### config.mk
export PLATFORM = ihp-sg13g2
export DESIGN_NAME = reorder_buffer
export DESIGN_NICKNAME = d
export VERILOG_FILES = /design/src/rtl/reorder_buffer.sv
export SDC_FILE = /design/constraint.sdc
export NUM_CORES = 1
export LEC_CHECK = 0
export BUFFER_PORTS_ARGS = -buffer_cell sg13g2_buf_2
export CELL_PAD_IN_SITES_DETAIL_PLACEMENT = 1
export CELL_PAD_IN_SITES_GLOBAL_PLACEMENT = 1
export CORE_MARGIN = 17
export CORE_UTILIZATION = 55
export DETAILED_ROUTE_END_ITERATION = 8
export PLACE_DENSITY = 0.84
export SKIP_LAST_GASP = 1
export SLEW_MARGIN = 10
export SYNTH_ARGS = -nofsm -noshare
export SYNTH_HDL_FRONTEND = slang
export SYNTH_SLANG_ARGS = --single-unit
### constraint.sdc
create_clock -name clk -period 3.7 [get_ports clk]
set_input_delay 0.74 -clock clk [delete_from_list [all_inputs] [get_ports clk]]
set_output_delay 0.74 -clock clk [all_outputs]
set_load 0.01 [all_outputs]
### src/rtl/reorder_buffer.sv
// ---------------------------------------------------------------------------
// reorder_buffer
//
// Circular reorder buffer that accepts instructions in program order, collects
// their results out of order through a writeback port, and retires them back
// in program order, at most one per cycle, into the register-file commit port.
// Operand lookups use two combinational query ports.
//
// Parameters
//   ROB_DEPTH   entry count; must equal 2**ROB_IDX_W
//   ROB_IDX_W   index width (also the rename tag width)
//
// Ports
//   clk, rst           rising-edge clock, synchronous active-high reset
//   rdy                global enable; every register holds while rdy=0
//   issue_*            in-order allocation at tail; issue_rob_index is the tag
//   rob_full           count==ROB_DEPTH at the start of the cycle
//   wb_*               result writeback by rename tag
//   q1_*, q2_*         operand query (ready flag and value) by rename tag
//   commit_*           registered retire outputs for the register file
//   flush              discard every in-flight entry (branch mispredict)
//
// Optional feature
//   ROB_WB_BYPASS_EN   when defined, the query ports forward a same-cycle
//                      writeback to a valid entry instead of waiting a cycle.
// ---------------------------------------------------------------------------
module reorder_buffer #(
  parameter int ROB_DEPTH = 16,
  parameter int ROB_IDX_W = 4
) (
  input  logic                 clk,
  input  logic                 rst,
  input  logic                 rdy,

  input  logic                 issue_valid,
  input  logic                 issue_has_rd,
  input  logic [4:0]           issue_rd,
  output logic [ROB_IDX_W-1:0] issue_rob_index,
  output logic                 rob_full,

  input  logic                 wb_valid,
  input  logic [ROB_IDX_W-1:0] wb_rob_index,
  input  logic [31:0]          wb_value,

  input  logic [ROB_IDX_W-1:0] q1_index,
  input  logic [ROB_IDX_W-1:0] q2_index,
  output logic                 q1_ready,
  output logic                 q2_ready,
  output logic [31:0]          q1_value,
  output logic [31:0]          q2_value,

  output logic                 commit_en,
  output logic [4:0]           commit_reg_index,
  output logic [ROB_IDX_W-1:0] commit_rename,
  output logic [31:0]          commit_value,

  input  logic                 flush
);

  localparam logic [ROB_IDX_W:0]   FULL_COUNT = (ROB_IDX_W+1)'(ROB_DEPTH);
  localparam logic [ROB_IDX_W:0]   COUNT_ONE  = (ROB_IDX_W+1)'(1);
  localparam logic [ROB_IDX_W-1:0] IDX_ONE    = ROB_IDX_W'(1);

  logic [ROB_DEPTH-1:0] ent_valid;
  logic [ROB_DEPTH-1:0] ent_ready;
  logic [ROB_DEPTH-1:0] ent_has_rd;
  logic [4:0]           ent_rd    [ROB_DEPTH];
  logic [31:0]          ent_value [ROB_DEPTH];

  logic [ROB_IDX_W-1:0] head;
  logic [ROB_IDX_W-1:0] tail;
  logic [ROB_IDX_W:0]   count;

  logic do_issue;
  logic do_retire;
  logic do_wb;

  assign issue_rob_index = tail;
  assign rob_full        = (count == FULL_COUNT);

  // Issue is refused whenever the buffer starts the cycle full, even if the
  // head retires on the same edge; this keeps tail from ever overtaking head.
  assign do_issue  = issue_valid && !rob_full;
  assign do_retire = ent_valid[head] && ent_ready[head];
  assign do_wb     = wb_valid && ent_valid[wb_rob_index];

  // Query ports. With the bypass, a writeback landing on a valid entry this
  // cycle is forwarded so dependent instructions need not wait an extra cycle.
  always_comb begin
    q1_ready = ent_valid[q1_index] && ent_ready[q1_index];
    q1_value = ent_value[q1_index];
    q2_ready = ent_valid[q2_index] && ent_ready[q2_index];
    q2_value = ent_value[q2_index];
`ifdef ROB_WB_BYPASS_EN
    if (wb_valid && ent_valid[wb_rob_index] && (wb_rob_index == q1_index)) begin
      q1_ready = 1'b1;
      q1_value = wb_value;
    end
    if (wb_valid && ent_valid[wb_rob_index] && (wb_rob_index == q2_index)) begin
      q2_ready = 1'b1;
      q2_value = wb_value;
    end
`endif
  end

  // Issue, writeback and retire never touch the same entry's valid/ready bits
  // in one cycle: head==tail only when empty (no retire) or full (no issue),
  // and a writeback can only hit the tail slot when that slot is valid (full).
  // Retire reads the value stored at cycle start, so a same-edge writeback to
  // an already-ready head cannot change what is committed.
  always_ff @(posedge clk) begin
    if (rst) begin
      ent_valid        <= '0;
      ent_ready        <= '0;
      ent_has_rd       <= '0;
      for (int i = 0; i < ROB_DEPTH; i++) begin
        ent_rd[i]    <= 5'd0;
        ent_value[i] <= 32'd0;
      end
      head             <= '0;
      tail             <= '0;
      count            <= '0;
      commit_en        <= 1'b0;
      commit_reg_index <= 5'd0;
      commit_rename    <= '0;
      commit_value     <= 32'd0;
    end else if (rdy) begin
      if (flush) begin
        ent_valid <= '0;
        ent_ready <= '0;
        head      <= '0;
        tail      <= '0;
        count     <= '0;
        commit_en <= 1'b0;
      end else begin
        if (do_wb) begin
          ent_ready[wb_rob_index] <= 1'b1;
          ent_value[wb_rob_index] <= wb_value;
        end

        if (do_issue) begin
          ent_valid[tail]  <= 1'b1;
          ent_ready[tail]  <= 1'b0;
          ent_has_rd[tail] <= issue_has_rd;
          ent_rd[tail]     <= issue_rd;
          tail             <= tail + IDX_ONE;
        end

        // Writes to x0 and instructions without a destination retire
        // silently: head advances but the register file is not written.
        commit_en <= do_retire && ent_has_rd[head] && (ent_rd[head] != 5'd0);
        if (do_retire) begin
          ent_valid[head]  <= 1'b0;
          head             <= head + IDX_ONE;
          commit_reg_index <= ent_rd[head];
          commit_rename    <= head;
          commit_value     <= ent_value[head];
        end

        case ({do_issue, do_retire})
          2'b10:   count <= count + COUNT_ONE;
          2'b01:   count <= count - COUNT_ONE;
          default: count <= count;
        endcase
      end
    end
  end

endmodule

### ihp-sg13g2_excerpts/config.mk
# Some lines of ihp-sg13g2/config.mk
# A value set with ?= is a default, which the design's own settings replace.
export DONT_USE_CELLS += \
sg13g2_lgcp_1 \
sg13g2_sighold \
sg13g2_slgcp_1 \
sg13g2_dfrbp_2
export IO_PLACER_V ?= Metal2
export IO_PLACER_H ?= Metal3
export CORE_MARGIN ?= 17.5
export PLACE_DENSITY ?= 0.65
export MIN_ROUTING_LAYER    ?= Metal2
export MAX_ROUTING_LAYER    ?= Metal5
### ihp-sg13g2_excerpts/tech.lef
# Some lines of ihp-sg13g2/lef/sg13g2_tech.lef
LAYER Metal1
  TYPE ROUTING ;
  DIRECTION HORIZONTAL ;
  PITCH 0.42 ;
  WIDTH 0.16 ;
END Metal1
LAYER Metal2
  TYPE ROUTING ;
  DIRECTION VERTICAL ;
  PITCH 0.48 ;
  WIDTH 0.20 ;
END Metal2
LAYER Metal3
  TYPE ROUTING ;
  DIRECTION HORIZONTAL ;
  PITCH 0.42 ;
  WIDTH 0.20 ;
END Metal3
LAYER Metal4
  TYPE ROUTING ;
  DIRECTION VERTICAL ;
  PITCH 0.48 ;
  WIDTH 0.20 ;
END Metal4
LAYER Metal5
  TYPE ROUTING ;
  DIRECTION HORIZONTAL ;
  PITCH 0.42 ;
  WIDTH 0.20 ;
END Metal5
# Some lines of ihp-sg13g2/lef/sg13g2_stdcell.lef
SITE CoreSite
  CLASS CORE ;
  SIZE 0.48 BY 3.78 ;
END CoreSite
### ihp-sg13g2_excerpts/setRC.tcl
# Some lines of ihp-sg13g2/setRC.tcl
# kohm/um and pF/um, for estimates until the routed wires are extracted.
set_layer_rc -layer Metal2 -resistance 2.53519E-03 -capacitance 1.69121E-04
set_layer_rc -layer Metal3 -resistance 1.54329E-03 -capacitance 1.82832E-04
set_layer_rc -layer Metal4 -resistance 6.31424E-04 -capacitance 1.66454E-04
set_layer_rc -layer Metal5 -resistance 6.84051E-04 -capacitance 8.57431E-05
set_wire_rc -signal -resistance 2.07259E-03 -capacitance 1.73072E-04
set_wire_rc -clock -resistance 2.48603E-03 -capacitance 1.44812E-04
### ihp-sg13g2_excerpts/cells.lib
/* An excerpt, not the whole library; the values are those that the flow read. Cells: for some kinds
   of gate, the type with the most total area after synthesis of run 1. Some cells of the worst
   setup path after layout of run 1 are included. Delay tables are given for some arcs of that path.
   Of an arc's conditions, only those that set its delay on the path are kept. Everything else is
   left out. */
/* ihp-sg13g2/lib/sg13g2_stdcell_typ_1p20V_25C.lib */
library (sg13g2_stdcell_typ_1p20V_25C) {
  delay_model : table_lookup;
  capacitive_load_unit (1,pf);
  leakage_power_unit : "1pW";
  time_unit : "1ns";
  voltage_unit : "1V";
  input_threshold_pct_fall : 50;
  input_threshold_pct_rise : 50;
  nom_temperature : 25;
  nom_voltage : 1.2;
  output_threshold_pct_fall : 50;
  output_threshold_pct_rise : 50;
  slew_lower_threshold_pct_fall : 20;
  slew_lower_threshold_pct_rise : 20;
  slew_upper_threshold_pct_fall : 80;
  slew_upper_threshold_pct_rise : 80;
  operating_conditions (sg13g2_stdcell_typ_1p20V_25C) {
    process : 1;
    temperature : 25;
    voltage : 1.2;
  }
  lu_table_template (TIMING_DELAY_7x7ds1) {
    variable_1 : input_net_transition;
    variable_2 : total_output_net_capacitance;
  }
  cell (sg13g2_buf_2) {
    area : 9.072;
    pin (X) {
      direction : "output";
      function : "A";
      timing () {
        related_pin : "A";
        timing_sense : positive_unate;
        timing_type : combinational;
        cell_fall (TIMING_DELAY_7x7ds1) {
          index_1 ("0.0186, 0.0966, 0.174, 0.3294, 0.6408, 1.263, 2.5074");
          index_2 ("0.001, 0.0468, 0.078, 0.1296, 0.216, 0.36, 0.6");
          values ( \
            "0.0610477, 0.122568, 0.157706, 0.215185, 0.311077, 0.470558, 0.736255", \
            "0.0973287, 0.160149, 0.195372, 0.252816, 0.348678, 0.508213, 0.773823", \
            "0.121182, 0.185907, 0.221283, 0.278717, 0.374545, 0.533945, 0.799671", \
            "0.154834, 0.224317, 0.259635, 0.317004, 0.4127, 0.572011, 0.837483", \
            "0.200369, 0.278554, 0.314848, 0.371552, 0.466412, 0.625818, 0.890958", \
            "0.25536, 0.348347, 0.386094, 0.442896, 0.537948, 0.696205, 0.961124", \
            "0.323575, 0.436744, 0.478766, 0.539276, 0.635419, 0.794093, 1.05872" \
          );
        }
      }
    }
    pin (A) {
      direction : "input";
      capacitance : 0.00261926;
      rise_capacitance : 0.002663;
      fall_capacitance : 0.00257552;
    }
  }
  cell (sg13g2_dfrbpq_1) {
    area : 48.9888;
    cell_leakage_power : 510.516;
    pin (Q) {
      direction : "output";
      function : "IQ";
    }
    pin (CLK) {
      direction : "input";
      capacitance : 0.00276968;
      rise_capacitance : 0.00296935;
      fall_capacitance : 0.00253673;
    }
    pin (D) {
      direction : "input";
      capacitance : 0.00141962;
      rise_capacitance : 0.00140953;
      fall_capacitance : 0.00142972;
    }
    pin (RESET_B) {
      direction : "input";
      capacitance : 0.00508666;
      rise_capacitance : 0.00509659;
      fall_capacitance : 0.00507838;
    }
    ff (IQ,IQN) {
      clear : "RESET_B'";
      clocked_on : "CLK";
      next_state : "D";
    }
  }
  cell (sg13g2_mux4_1) {
    area : 38.1024;
    cell_leakage_power : 464.975;
    pin (X) {
      direction : "output";
      function : "(A0*(!S0*!S1))+(A1*(S0*!S1))+(A2*(!S0*S1))+(A3*(S0*S1))";
      timing () {
        related_pin : "S1";
        timing_sense : negative_unate;
        timing_type : combinational;
        when : "(A1 * !A3 * S0)";
        cell_fall (TIMING_DELAY_7x7ds1) {
          index_1 ("0.0186, 0.0966, 0.174, 0.3294, 0.6408, 1.263, 2.5074");
          index_2 ("0.001, 0.0234, 0.039, 0.0648, 0.108, 0.18, 0.3");
          values ( \
            "0.107335, 0.187315, 0.227219, 0.287446, 0.384481, 0.543866, 0.80927", \
            "0.141587, 0.220567, 0.259993, 0.320431, 0.41745, 0.577123, 0.842188", \
            "0.163688, 0.241839, 0.280922, 0.340915, 0.43775, 0.597449, 0.862538", \
            "0.193455, 0.271671, 0.310707, 0.370411, 0.466713, 0.625629, 0.890644", \
            "0.236047, 0.31412, 0.353356, 0.413523, 0.509486, 0.668014, 0.932278", \
            "0.292444, 0.372149, 0.411528, 0.471952, 0.568564, 0.727565, 0.991569", \
            "0.370403, 0.45045, 0.490468, 0.551979, 0.650204, 0.811769, 1.07779" \
          );
        }
      }
    }
    pin (A0) {
      direction : "input";
      capacitance : 0.0027824;
      rise_capacitance : 0.00282588;
      fall_capacitance : 0.00273892;
    }
    pin (A1) {
      direction : "input";
      capacitance : 0.00275974;
      rise_capacitance : 0.00280055;
      fall_capacitance : 0.00271894;
    }
    pin (A2) {
      direction : "input";
      capacitance : 0.00278105;
      rise_capacitance : 0.0028228;
      fall_capacitance : 0.0027393;
    }
    pin (A3) {
      direction : "input";
      capacitance : 0.00284281;
      rise_capacitance : 0.00288339;
      fall_capacitance : 0.00280222;
    }
    pin (S0) {
      direction : "input";
      capacitance : 0.00824878;
      rise_capacitance : 0.00983066;
      fall_capacitance : 0.0066669;
    }
    pin (S1) {
      direction : "input";
      capacitance : 0.00501805;
      rise_capacitance : 0.0050733;
      fall_capacitance : 0.0049628;
    }
  }
  cell (sg13g2_nand2_1) {
    area : 7.2576;
    cell_leakage_power : 81.2456;
    pin (Y) {
      direction : "output";
      function : "!(A*B)";
    }
    pin (A) {
      direction : "input";
      capacitance : 0.00288593;
      rise_capacitance : 0.00292764;
      fall_capacitance : 0.00284422;
    }
    pin (B) {
      direction : "input";
      capacitance : 0.00297812;
      rise_capacitance : 0.00309603;
      fall_capacitance : 0.0028602;
    }
  }
  cell (sg13g2_nor2b_1) {
    area : 9.072;
    cell_leakage_power : 130.258;
    pin (Y) {
      direction : "output";
      function : "!(A+!B_N)";
    }
    pin (A) {
      direction : "input";
      capacitance : 0.00292348;
      rise_capacitance : 0.00299738;
      fall_capacitance : 0.00284958;
    }
    pin (B_N) {
      direction : "input";
      capacitance : 0.00226593;
      rise_capacitance : 0.00229613;
      fall_capacitance : 0.00223574;
    }
  }
  cell (sg13g2_o21ai_1) {
    area : 9.072;
    cell_leakage_power : 126.64;
    pin (Y) {
      direction : "output";
      function : "!((A1+A2)*B1)";
    }
    pin (A1) {
      direction : "input";
      capacitance : 0.00337155;
      rise_capacitance : 0.00346418;
      fall_capacitance : 0.00327892;
    }
    pin (A2) {
      direction : "input";
      capacitance : 0.0033406;
      rise_capacitance : 0.00352754;
      fall_capacitance : 0.00315366;
    }
    pin (B1) {
      direction : "input";
      capacitance : 0.00320963;
      rise_capacitance : 0.00329962;
      fall_capacitance : 0.00311964;
    }
  }
}
# Cells and area after synthesis of run 1, for the excerpt's cell types
[synth_cell_usage] cell="dfrbpq_1" n=699 area_um2=34243.2
[synth_cell_usage] cell="mux4_1" n=520 area_um2=19813.2
[synth_cell_usage] cell="nand2_1" n=739 area_um2=5363.4
[synth_cell_usage] cell="nor2b_1" n=295 area_um2=2676.2
[synth_cell_usage] cell="o21ai_1" n=284 area_um2=2576.4
[synth_cell_usage] cell="buf_2" n=76 area_um2=689.5
[synth_cell_usage] cell="types not in the excerpt (29)" n=1173 area_um2=14290.9
[synth_cell_usage] cell="all cells" n=3786 area_um2=79652.9

# Slew, load and delay along the final worst setup path of run 1
# With extracted wires. A load is pins plus wire; the timer also models wire resistance, so a delay can differ from the table's value at that load.
[layout_launch] path_kind="input-to-output" input_arrival_ns=0.7400
[layout_arcs] cell="buf_2" arc="A->X" edge_in_out="rise->rise" input_wire_delay_ns=0.0000 input_transition_ns=0.0001 fanout=7 load_pF=0.0791 arc_delay_ns=0.1595
[layout_arcs] cell="buf_2" arc="A->X" edge_in_out="rise->rise" input_wire_delay_ns=0.0028 input_transition_ns=0.1671 fanout=6 load_pF=0.0399 arc_delay_ns=0.1768
[layout_arcs] cell="buf_1" arc="A->X" edge_in_out="rise->rise" input_wire_delay_ns=0.0006 input_transition_ns=0.0923 fanout=8 load_pF=0.0750 arc_delay_ns=0.2888
[layout_arcs] cell="buf_1" arc="A->X" edge_in_out="rise->rise" input_wire_delay_ns=0.0042 input_transition_ns=0.3089 fanout=8 load_pF=0.0630 arc_delay_ns=0.3076
[layout_arcs] cell="mux4_1" arc="S1->X" edge_in_out="rise->fall" input_wire_delay_ns=0.0018 input_transition_ns=0.2609 fanout=1 load_pF=0.0084 arc_delay_ns=0.2060
[layout_arcs] cell="mux4_1" arc="A3->X" edge_in_out="fall->fall" input_wire_delay_ns=0.0001 input_transition_ns=0.0554 fanout=1 load_pF=0.0098 arc_delay_ns=0.2176
[layout_arcs] cell="buf_2" arc="A->X" edge_in_out="fall->fall" input_wire_delay_ns=0.0002 input_transition_ns=0.0639 fanout=1 load_pF=0.0118 arc_delay_ns=0.0968
[layout_capture] arrival_time_ns=2.2030 t_required_ns=2.9600 slack_ns=0.7570

==> impl_metrics.tcl, run 1 <==
set metrics [dict create \
    num_vias 33660 \
    period_minus_slack_ps 2943 \
    ys_seq_area_share_pct 42.99 \
    crit_slowest_cell "buf_1" \
    slowest_delay_ps 310 \
    wl_metal3_um 81300 \
    status "finished with violations" \
    clock_latency_ps 360 \
    io_pins 169 \
    wl_metal2_um 104800 \
    worstSetupStartpointType "input port" \
    holdBufCountCts 0 \
    p_leak_nw 3374 \
    cts_tree "built" \
    fp.dieW_um 414.6 \
    clk_path_buf_depth 3 \
    cts.sinks 699 \
    drive_above_1_share_pct 7.874 \
    yosysMostFrequentCell "nand2_1" \
    dr_wl_metal4_um 9595 \
    max_freq_mhz 339.8 \
    root_buffer "buf_16" \
    antenna_found_initial 0 \
    pre_cts_slack_ps 715.7 \
    fill_cells 8378 \
    start_util_pct 55.43 \
    crit_chain "buf_2 -> buf_2 -> buf_1 -> buf_1 -> mux4_1 -> mux4_1 -> buf_2" \
    synthCells 3786 \
    fp.dieH_um 414.6 \
    yosys.area.top_type "dfrbpq_1" \
    clkTransAtPathRegs_ps 20 \
    htree_levels 4 \
    ir_worst_vdd_mv 5.785 \
    critPathCaptureType "primary output" \
    area_delta_synth_final_pct 13.68 \
    netlist_area_mm2 0.07965 \
    whs_path_depth 2 \
    drc 0 \
    reg2reg_slack_ps 1190 \
    min_from "commit_rename[3]" \
    grt_pass1_vias 34460 \
    grt_pass1_wl_um 287500 \
    dr.pass1.iters 7 \
    die_area_mm2 0.1719 \
    slew_violations 0 \
    cts_setup_buffers 0 \
    synth_cell_type_count 35 \
    ys_seq_elements 699 \
    fin_nets 4888 \
    required_ps 2960 \
    postCtsResizedCells 0 \
    r2r_start "ent_valid[11]" \
    via_per_inst 6.957 \
    globalRouteTotalUtil_pct 14.43 \
    rsz0062_at_grt "no" \
    tightestPinTransition_ps 985.0 \
    reg2reg_to "ent_value[12][22]" \
    powerDensity_mw_per_mm2 199.0 \
    hold_path.class "reg2reg" \
    path_class "in2out" \
    routed_wl_um 195800 \
    wl_per_cell_um 40.47 \
    setup_tns_ps 0 \
    synth-main-ff-cell "dfrbpq_1" \
    hpwl_um 147800 \
    synth_common_cells "nand2_1 (739), dfrbpq_1 (699), mux4_1 (520)" \
    gr-total-overflow 0 \
    ys_warn_count 1 \
    rows 100 \
    setup_slack_ps 757.0 \
    drtIter0Drc 2233 \
    cp_data_arrival_time_ps 2200 \
    maxCapViolations 0 \
    cp_max_fo 8 \
    failed_checks "fanout limit" \
    ys_top_cells_by_area "dfrbpq_1 (43%), mux4_1 (25%), nand2_1 (6.7%)" \
    r2r_cells 6 \
    maxSlewHeadroom_pct 60.72 \
    finClkSkew_ps 14.68 \
    utilization_pct 63.01 \
    fin_crit_sh_pct 79.54 \
    finalWeightedCongestion 0.4844 \
    setup_violations 0 \
    synth_top_area_share_pct 42.99 \
    fin_hold_ws_ps 293.0 \
    core_area_mm2 0.1437 \
    drt.antenna.violating_nets 0 \
    port-buffer-count 168 \
    cts_buffers 105 \
    syn_area_per_cell_um2 21.04 \
    grt_max_degree 17 \
    nWellTaps 0 \
    finalHoldViolations 0 \
    antennaDiodeCount 0 \
    whs_endpoint "commit_rename[3]" \
    drv_fanout 1 \
    crit_top_cell "buf_2" \
]
## how the worst max path moves through the flow
stage / startpoint / to / slack (ps) / depth (start not counted)
finish: q2_index[2] / q2_value[23] / 760 / 7
global route: q1_index[0] / q1_value[3] / 670 / 6
CTS: q1_index[0] / q1_value[3] / 720 / 6
detailed placement: wb_rob_index[0] / ent_value[12][18] / 720 / 7
global placement: q1_index[0] / q1_value[3] / 770 / 6
floorplan: q2_index[0] / q2_value[25] / 1220 / 5
## through the flow
step	instance area, um^2	total power, mW	std cells
after CTS	90550	17.99	4839
final	90550	18.02	4839
after global routing	90550	18.33	4839
after global placement	85380	11.20	4725
after detailed placement	85380	11.21	4725
after floorplan	84720	11.04	4484
## cells in the final DEF (no fill, tap or decap), drive strengths merged, types with 39 or more instances in the layout
cell type,synthesis,routed
nor2b,296,296
mux4,520,520
tiehi,1,699
dfrbpq,699,699
and2,42,42
nand2,753,753
buf,466,821
a21oi,163,163
mux2,294,294
inv,39,39
o21ai,284,284
## layer usage
layer | GRT usage (%) | share of wire (%) | up-vias
Metal1 | - | - | 16140
Metal2 | 37.01 | 54 | 16390
Metal3 | 21.48 | 42 | 1133
Metal4 | 0.7992 | 4.9 | 9
Metal5 | 0 | 0.056 | -
## worst max-delay path, delay by kind of cell
family | cells | cell delay (ps)
buffers and inverters | 5 | 1040
multiplexers | 2 | 430
## where the power goes
| group | switching, mW | internal (mW) | total [mW] |
|---|---|---|---|
| Combinational | 0.459 | 0.455 | 0.914 |
| Clock | 2.39 | 4.47 | 6.86 |
| Sequential | 0.00260 | 10.2 | 10.2 |
## cell families after synthesis
kind of cell	after synthesis	share of synthesized area, %
mux	814	31.57
simple gates	1274	13.11
flops	699	42.99
compound gates	493	5.773
other cells	1	0.009112
buf+inv	505	6.549
## final cells by class
| cell class | instances | area, um^2 | area share (%) |
|---|---|---|---|
| timing repair buffer | 707 | 5665 | 6.256 |
| sequential | 699 | 34240 | 37.82 |
| tie | 699 | 5073 | 5.602 |
| multi-input combinational | 2581 | 40190 | 44.38 |
| inverter | 39 | 212.3 | 0.2344 |
| clock buffer | 114 | 5171 | 5.711 |
## registers in the layout (all words and copies together), names as in the netlist, 5 cells and up, named ones only
name              flops
count                 5
ent_has_rd           16
commit_reg_index      5
ent_ready            16
ent_rd               80
commit_value         32
ent_value           512
ent_valid            16
No activity file was read; power rests on OpenSTA's default activity.
==> inputs of run 2 (changes only) <==
Settings changed: ABC_AREA set to 1, CORE_UTILIZATION 55 to 49, PLACE_DENSITY 0.84 to 0.81.
Clock period 3.7 ns to 2.9 ns, I/O delays scaled along.
==> run 2 against run 1 <==
Setup slack worse by 600 ps; critical path type unchanged; largest power group unchanged; global-route usage up 2.7 points; first-iteration DRC count up 88%; sequential power up 28%; the run still ends with fanout limit unresolved.
==> impl_metrics.tcl, run 2 <==
set metrics [dict create \
    max_freq_mhz 365.1 \
    required_ps 2320 \
    drv_fanout 1 \
    grt_pass1_wl_um 381300 \
    finalWeightedCongestion 0.5419 \
    fin_hold_ws_ps 287.3 \
    start_util_pct 49.45 \
    utilization_pct 55.27 \
    core_area_mm2 0.1648 \
    grt_max_degree 17 \
    yosys.area.top_type "dfrbpq_1" \
    drt.antenna.violating_nets 0 \
    path_class "in2out" \
    finalHoldViolations 0 \
    slew_violations 0 \
    clkTransAtPathRegs_ps 30 \
    area_delta_synth_final_pct 11.78 \
    min_from "ent_rd[0][1]" \
    maxCapViolations 0 \
    synth_common_cells "o21ai_1 (1137), nand2_1 (777), a21oi_1 (719)" \
    regArea_mm2 0.03424 \
    syn_area_per_cell_um2 13.81 \
    fill_cells 11830 \
    final_cell_mix "o21ai_1 (1137), nand2_1 (777), a21oi_1 (719)" \
    reg_top3 "ent_value: 512 flops, ent_rd: 80 flops, commit_value: 32 flops" \
    fin_crit_sh_pct 94.44 \
    drive_above_1_share_pct 11.91 \
    io_pins 169 \
    cp_max_fo 8 \
    ys_seq_area_share_pct 42.02 \
    gr-total-overflow 0 \
    wl_per_cell_um 38.50 \
    cts_tree "built" \
    grt_pass1_vias 45500 \
    regMostFlops "ent_value" \
    via_per_inst 6.783 \
    p_leak_nw 4305 \
    clk_path_buf_depth 3 \
    port-buffer-count 168 \
    cp_data_arrival_time_ps 2160 \
    globalRouteTotalUtil_pct 17.13 \
    clock_latency_ps 360 \
    synth_compound_area_share_pct 25.50 \
    fp.dieH_um 441.8 \
    largest_register_ffs 512 \
    antenna_found_initial 1 \
    path_delay_family "buffers and inverters" \
    cts_setup_buffers 0 \
    setup_tns_ps 0 \
    yosysMostFrequentCell "o21ai_1" \
    maxSlewHeadroom_pct 66.19 \
    critPathCaptureType "primary output" \
    nWellTaps 0 \
    crit_buf_inv 6 \
    fp.dieW_um 441.8 \
    startpoint "q1_index[2]" \
    crit_slowest_cell "buf_1" \
    holdBufCountCts 0 \
    ir_worst_vdd_mv 14.03 \
    antennaDiodeCount 0 \
    drc 0 \
    multi_input_area_mm2 0.03605 \
    cts_buffers 105 \
    mostFrequentLayoutCell "o21ai_1" \
    drtIter0Drc 4196 \
    ys_top_cells_by_area "dfrbpq_1 (42%), o21ai_1 (13%), a21oi_1 (8.0%)" \
    synthSimpleGateAreaFrac_pct 18.70 \
    hold_path.class "reg2reg" \
    die_area_mm2 0.1952 \
    root_buffer "buf_16" \
    dr.pass1.iters 5 \
    synth_top_area_share_pct 42.02 \
    synth-main-ff-cell "dfrbpq_1" \
    cts.sinks 699 \
    r2r_start "head[1]" \
    finClkSkew_ps 13.54 \
    tightestPinTransition_ps 847.7 \
    setup_violations 0 \
    routed_wl_um 266000 \
    worstSetupStartpointType "input port" \
    synth_cell_type_count 35 \
    finalNonFillerCells 6909 \
    ys_warn_count 1 \
    rows 107 \
    period_minus_slack_ps 2739 \
    powerDensity_mw_per_mm2 257.9 \
    failed_checks "fanout limit" \
    netlist_area_mm2 0.08151 \
    synthMuxAreaShare_pct 0 \
    postCtsResizedCells 0 \
    synthCells 5901 \
    ys_seq_elements 699 \
    slowest_delay_ps 220 \
    hpwl_um 205300 \
    rsz0062_at_grt "no" \
    htree_levels 4 \
    crit_chain "buf_2 -> buf_2 -> buf_1 -> buf_1 -> buf_1 -> nand2_1 -> o21ai_1 -> a21oi_1 -> nand2_1 -> nand3_1 -> nand2_1 -> buf_2" \
    synth_xor_xnor_area_share_pct 0.01781 \
    synth_comb_area_leader "compound AO/OA/AOI/OAI gates" \
    place_inst 6795 \
    status "finished with violations" \
    num_vias 46870 \
    fin_nets 6958 \
]
## run 2: cell count changes in the layout (fill, tap and decap cells not counted), sizes merged, moves of 21 or more
cell,before,now
nand2,753,1101
and2,42,21
mux4,520,0
nor2b,296,23
nand3,33,350
buf,821,1089
mux2,294,0
a21oi,163,721
inv,39,436
a22oi,29,330
o21ai,284,1137
nor2,38,194
## run 2: cell type report
cell class	instances	share of cell area, %
repair buffers	975	8.856
multi-input cells	3986	39.57
tie cells	699	5.568
clock buffers	114	5.676
flip-flops and latches	699	37.59
inverters	436	2.746
## run 2: worst register-to-register path: cells and delay by family (launching register included)
kind / cells / stage delay (ps)
AOI/OAI and AO/OA: 4 / 340
and+or+nand+nor: 3 / 340
buffers and inverters: 7 / 1460
DFF: 1 / 300
## run 2: power by group
group | total [mW] | internal (mW) | switching (mW)
clock network | 8.83 | 5.70 | 3.12
registers | 13.1 | 13.1 | 0.00744
logic | 1.59 | 0.400 | 1.19
## run 2: path summary, 6_finish.rpt
| path | end | slack (ps) | cells after the start |
|---|---|---|---|
| setup reg to reg | commit_value[14] | 310 | 14 |
| hold reg to reg | ent_rd[0][1] | 290 | 2 |
| setup / recovery | q1_value[8] | 160 | 12 |
| hold / removal | ent_rd[0][1] | 290 | 2 |
## run 2: through the flow
| stage | cell area (um^2) | worst slack, ps | power (mW) |
|---|---|---|---|
| 2_1_floorplan | 86570 | 857.9 | 14.15 |
| 3_3_place_gp | 85930 | 154.2 | 14.68 |
| 3_5_place_dp | 85930 | 83.92 | 14.71 |
| 4_1_cts | 91100 | 190.2 | 23.40 |
| 5_1_grt | 91100 | 44.36 | 23.94 |
| 6_report | 91100 | 161.3 | 23.50 |
## run 2: metal layers
layer / GRT usage [%] / vias to the layer above / wire, um
Metal1: - / 21690 / -
Metal2: 40.32 / 22380 / 122400
Metal3: 27.66 / 2699 / 119100
Metal4: 1.775 / 100 / 23270
Metal5: 0.07439 / - / 1153
## run 2: cells by family after synthesis
logic type	after synthesis
AOI/OAI and AO/OA	2212
buffers and inverters	1215
xor gates and xnor gates	1
other	1
DFF	699
and+or+nand+nor	1773
==> inputs of run 3 (changes only) <==
Settings changed: CORE_UTILIZATION 49 to 45, CTS_BUF_LIST set to sg13g2_buf_16, MAX_ROUTING_LAYER set to Metal4, PLACE_DENSITY 0.81 to 0.78.
Clock period 2.9 ns to 2.3 ns, I/O delays scaled along.
==> run 3 against run 2 <==
Setup slack got worse by 97 ps; utilization fell by 3.7 points; count of clock-buffer cells in the layout is the same; critical endpoint is now q1_value[23]; combinational power is 33% higher; global-route usage increased by 5.1 points; the run still ends with fanout limit unresolved.
==> impl_metrics.tcl, run 3 (synthesis results as in run 2) <==
set metrics [dict create \
    status "finished with violations" \
    failed_checks "fanout limit" \
    dr.pass1.iters 5 \
    critPathCaptureType "primary output" \
    max_freq_mhz 447.2 \
    die_area_mm2 0.2112 \
    ir_worst_vdd_mv 17.35 \
    fp.dieH_um 459.6 \
    drc 0 \
    holdBufCountCts 0 \
    hpwl_um 209000 \
    cts_buffers 105 \
    fin_crit_sh_pct 97.23 \
    regMostFlops "ent_value" \
    hold_path.class "reg2reg" \
    cts.sinks 699 \
    required_ps 1840 \
    reg_top3 "ent_value: 512 flops, ent_rd: 80 flops, commit_value: 32 flops" \
    gr-total-overflow 0 \
    rows 112 \
    cp_data_arrival_time_ps 1780 \
    p_leak_nw 5181 \
    clkTransAtPathRegs_ps 20 \
    start_util_pct 45.27 \
    antenna_found_initial 0 \
    slew_violations 0 \
    maxCapViolations 0 \
    finalWeightedCongestion 0.6657 \
    setup_violations 0 \
    cp_max_fo 8 \
    grt_pass1_vias 46310 \
    power_mw 29.80 \
    htree_levels 4 \
    pre_cts_slack_ps -236.9 \
    finClkSkew_ps 11.79 \
    via_per_inst 6.739 \
    area_delta_synth_final_pct 13.84 \
    tightestPinTransition_ps 492.8 \
    port-buffer-count 168 \
    maxSlewHeadroom_pct 80.35 \
    wl_per_cell_um 38.91 \
    drv_fanout 1 \
    setup_slack_ps 63.79 \
    powerDensity_mw_per_mm2 321.2 \
    finalHoldViolations 0 \
    num_vias 47130 \
    grt_pass1_wl_um 387600 \
    clock_latency_ps 370 \
    root_buffer "buf_16" \
    cts_tree "built" \
    period_minus_slack_ps 2236 \
    fp.dieW_um 459.6 \
    largest_register_ffs 512 \
    mostFrequentLayoutCell "o21ai_1" \
    drive_above_1_share_pct 14.67 \
    drt.antenna.violating_nets 0 \
    drtIter0Drc 4150 \
    final_cell_mix "o21ai_1 (1137), nand2_1 (777), a21oi_1 (719)" \
    worstSetupStartpointType "input port" \
    fin_nets 7042 \
    io_pins 169 \
    core_area_mm2 0.1800 \
    grt_max_degree 17 \
    path_class "in2out" \
    rsz0062_at_grt "no" \
    fill_cells 13010 \
    nWellTaps 0 \
    globalRouteTotalUtil_pct 22.26 \
    routed_wl_um 272200 \
    clk_path_buf_depth 3 \
]
run 3: critical path, stage by stage:
cell and delay (ps):
buf_2 130, inv_2 90, buf_8 110, buf_8 90, buf_2 120, buf_1 160, a21oi_1 120, nor2_1 70
a21oi_1 80, a22oi_1 170, buf_2 160
run 3: per-layer routing:
layer / global-route usage [%] / vias to the layer above / routed length (um)
Metal1: - / 21860 / -
Metal2: 37.48 / 22720 / 125900
Metal3: 26.47 / 2554 / 123300
Metal4: 1.856 / 0 / 23000
Metal5: - / - / 0
run 3: metrics by stage:
stage	cells	TNS, ps	instance area, um^2	utilization (%)	hold WS [ps]
4_1_cts	6989	0	92630	51.45	223.8
3_5_place_dp	6875	-12340	87460	48.58	282.5
5_1_grt	6993	0	92780	51.53	217.5
3_3_place_gp	6874	-12400	87450	48.57	279.2
6_report	6994	0	92790	51.53	292.5
2_1_floorplan	6599	0	86570	-	268.0
run 3: cell type report:
cell class	count	area [um^2]	share of cell area (%)
Clock buffer	114	5171	5.573
Multi-Input combinational cell	3986	36050	38.85
Inverter	436	2508	2.702
Sequential cell	699	34240	36.91
Antenna cell	1	5.443	0.005866
Tie cell	699	5073	5.467
Timing Repair Buffer	1059	9736	10.49
run 3: worst paths after layout:
check | from | endpoint | slack [ps] | depth (start not counted)
setup reg to reg | head[1] | commit_value[22] | 70 | 10
hold reg to reg | ent_rd[8][0] | ent_rd[8][0] | 290 | 2
setup / recovery | q1_index[2] | q1_value[23] | 60 | 11
hold / removal | ent_rd[8][0] | ent_rd[8][0] | 290 | 2
run 3: power breakdown:
part	switching [mW]	internal, mW
Clock	4.00	7.19
Sequential	0.00959	16.5
Combinational	1.53	0.589
Total	5.54	24.3
run 3: timing repair:
action                                  4_1_cts  5_1_grt
endpoints found under the setup margin        7       69
resized for setup                             3       32
pin swaps                                     0        3
setup buffers                                 0        4
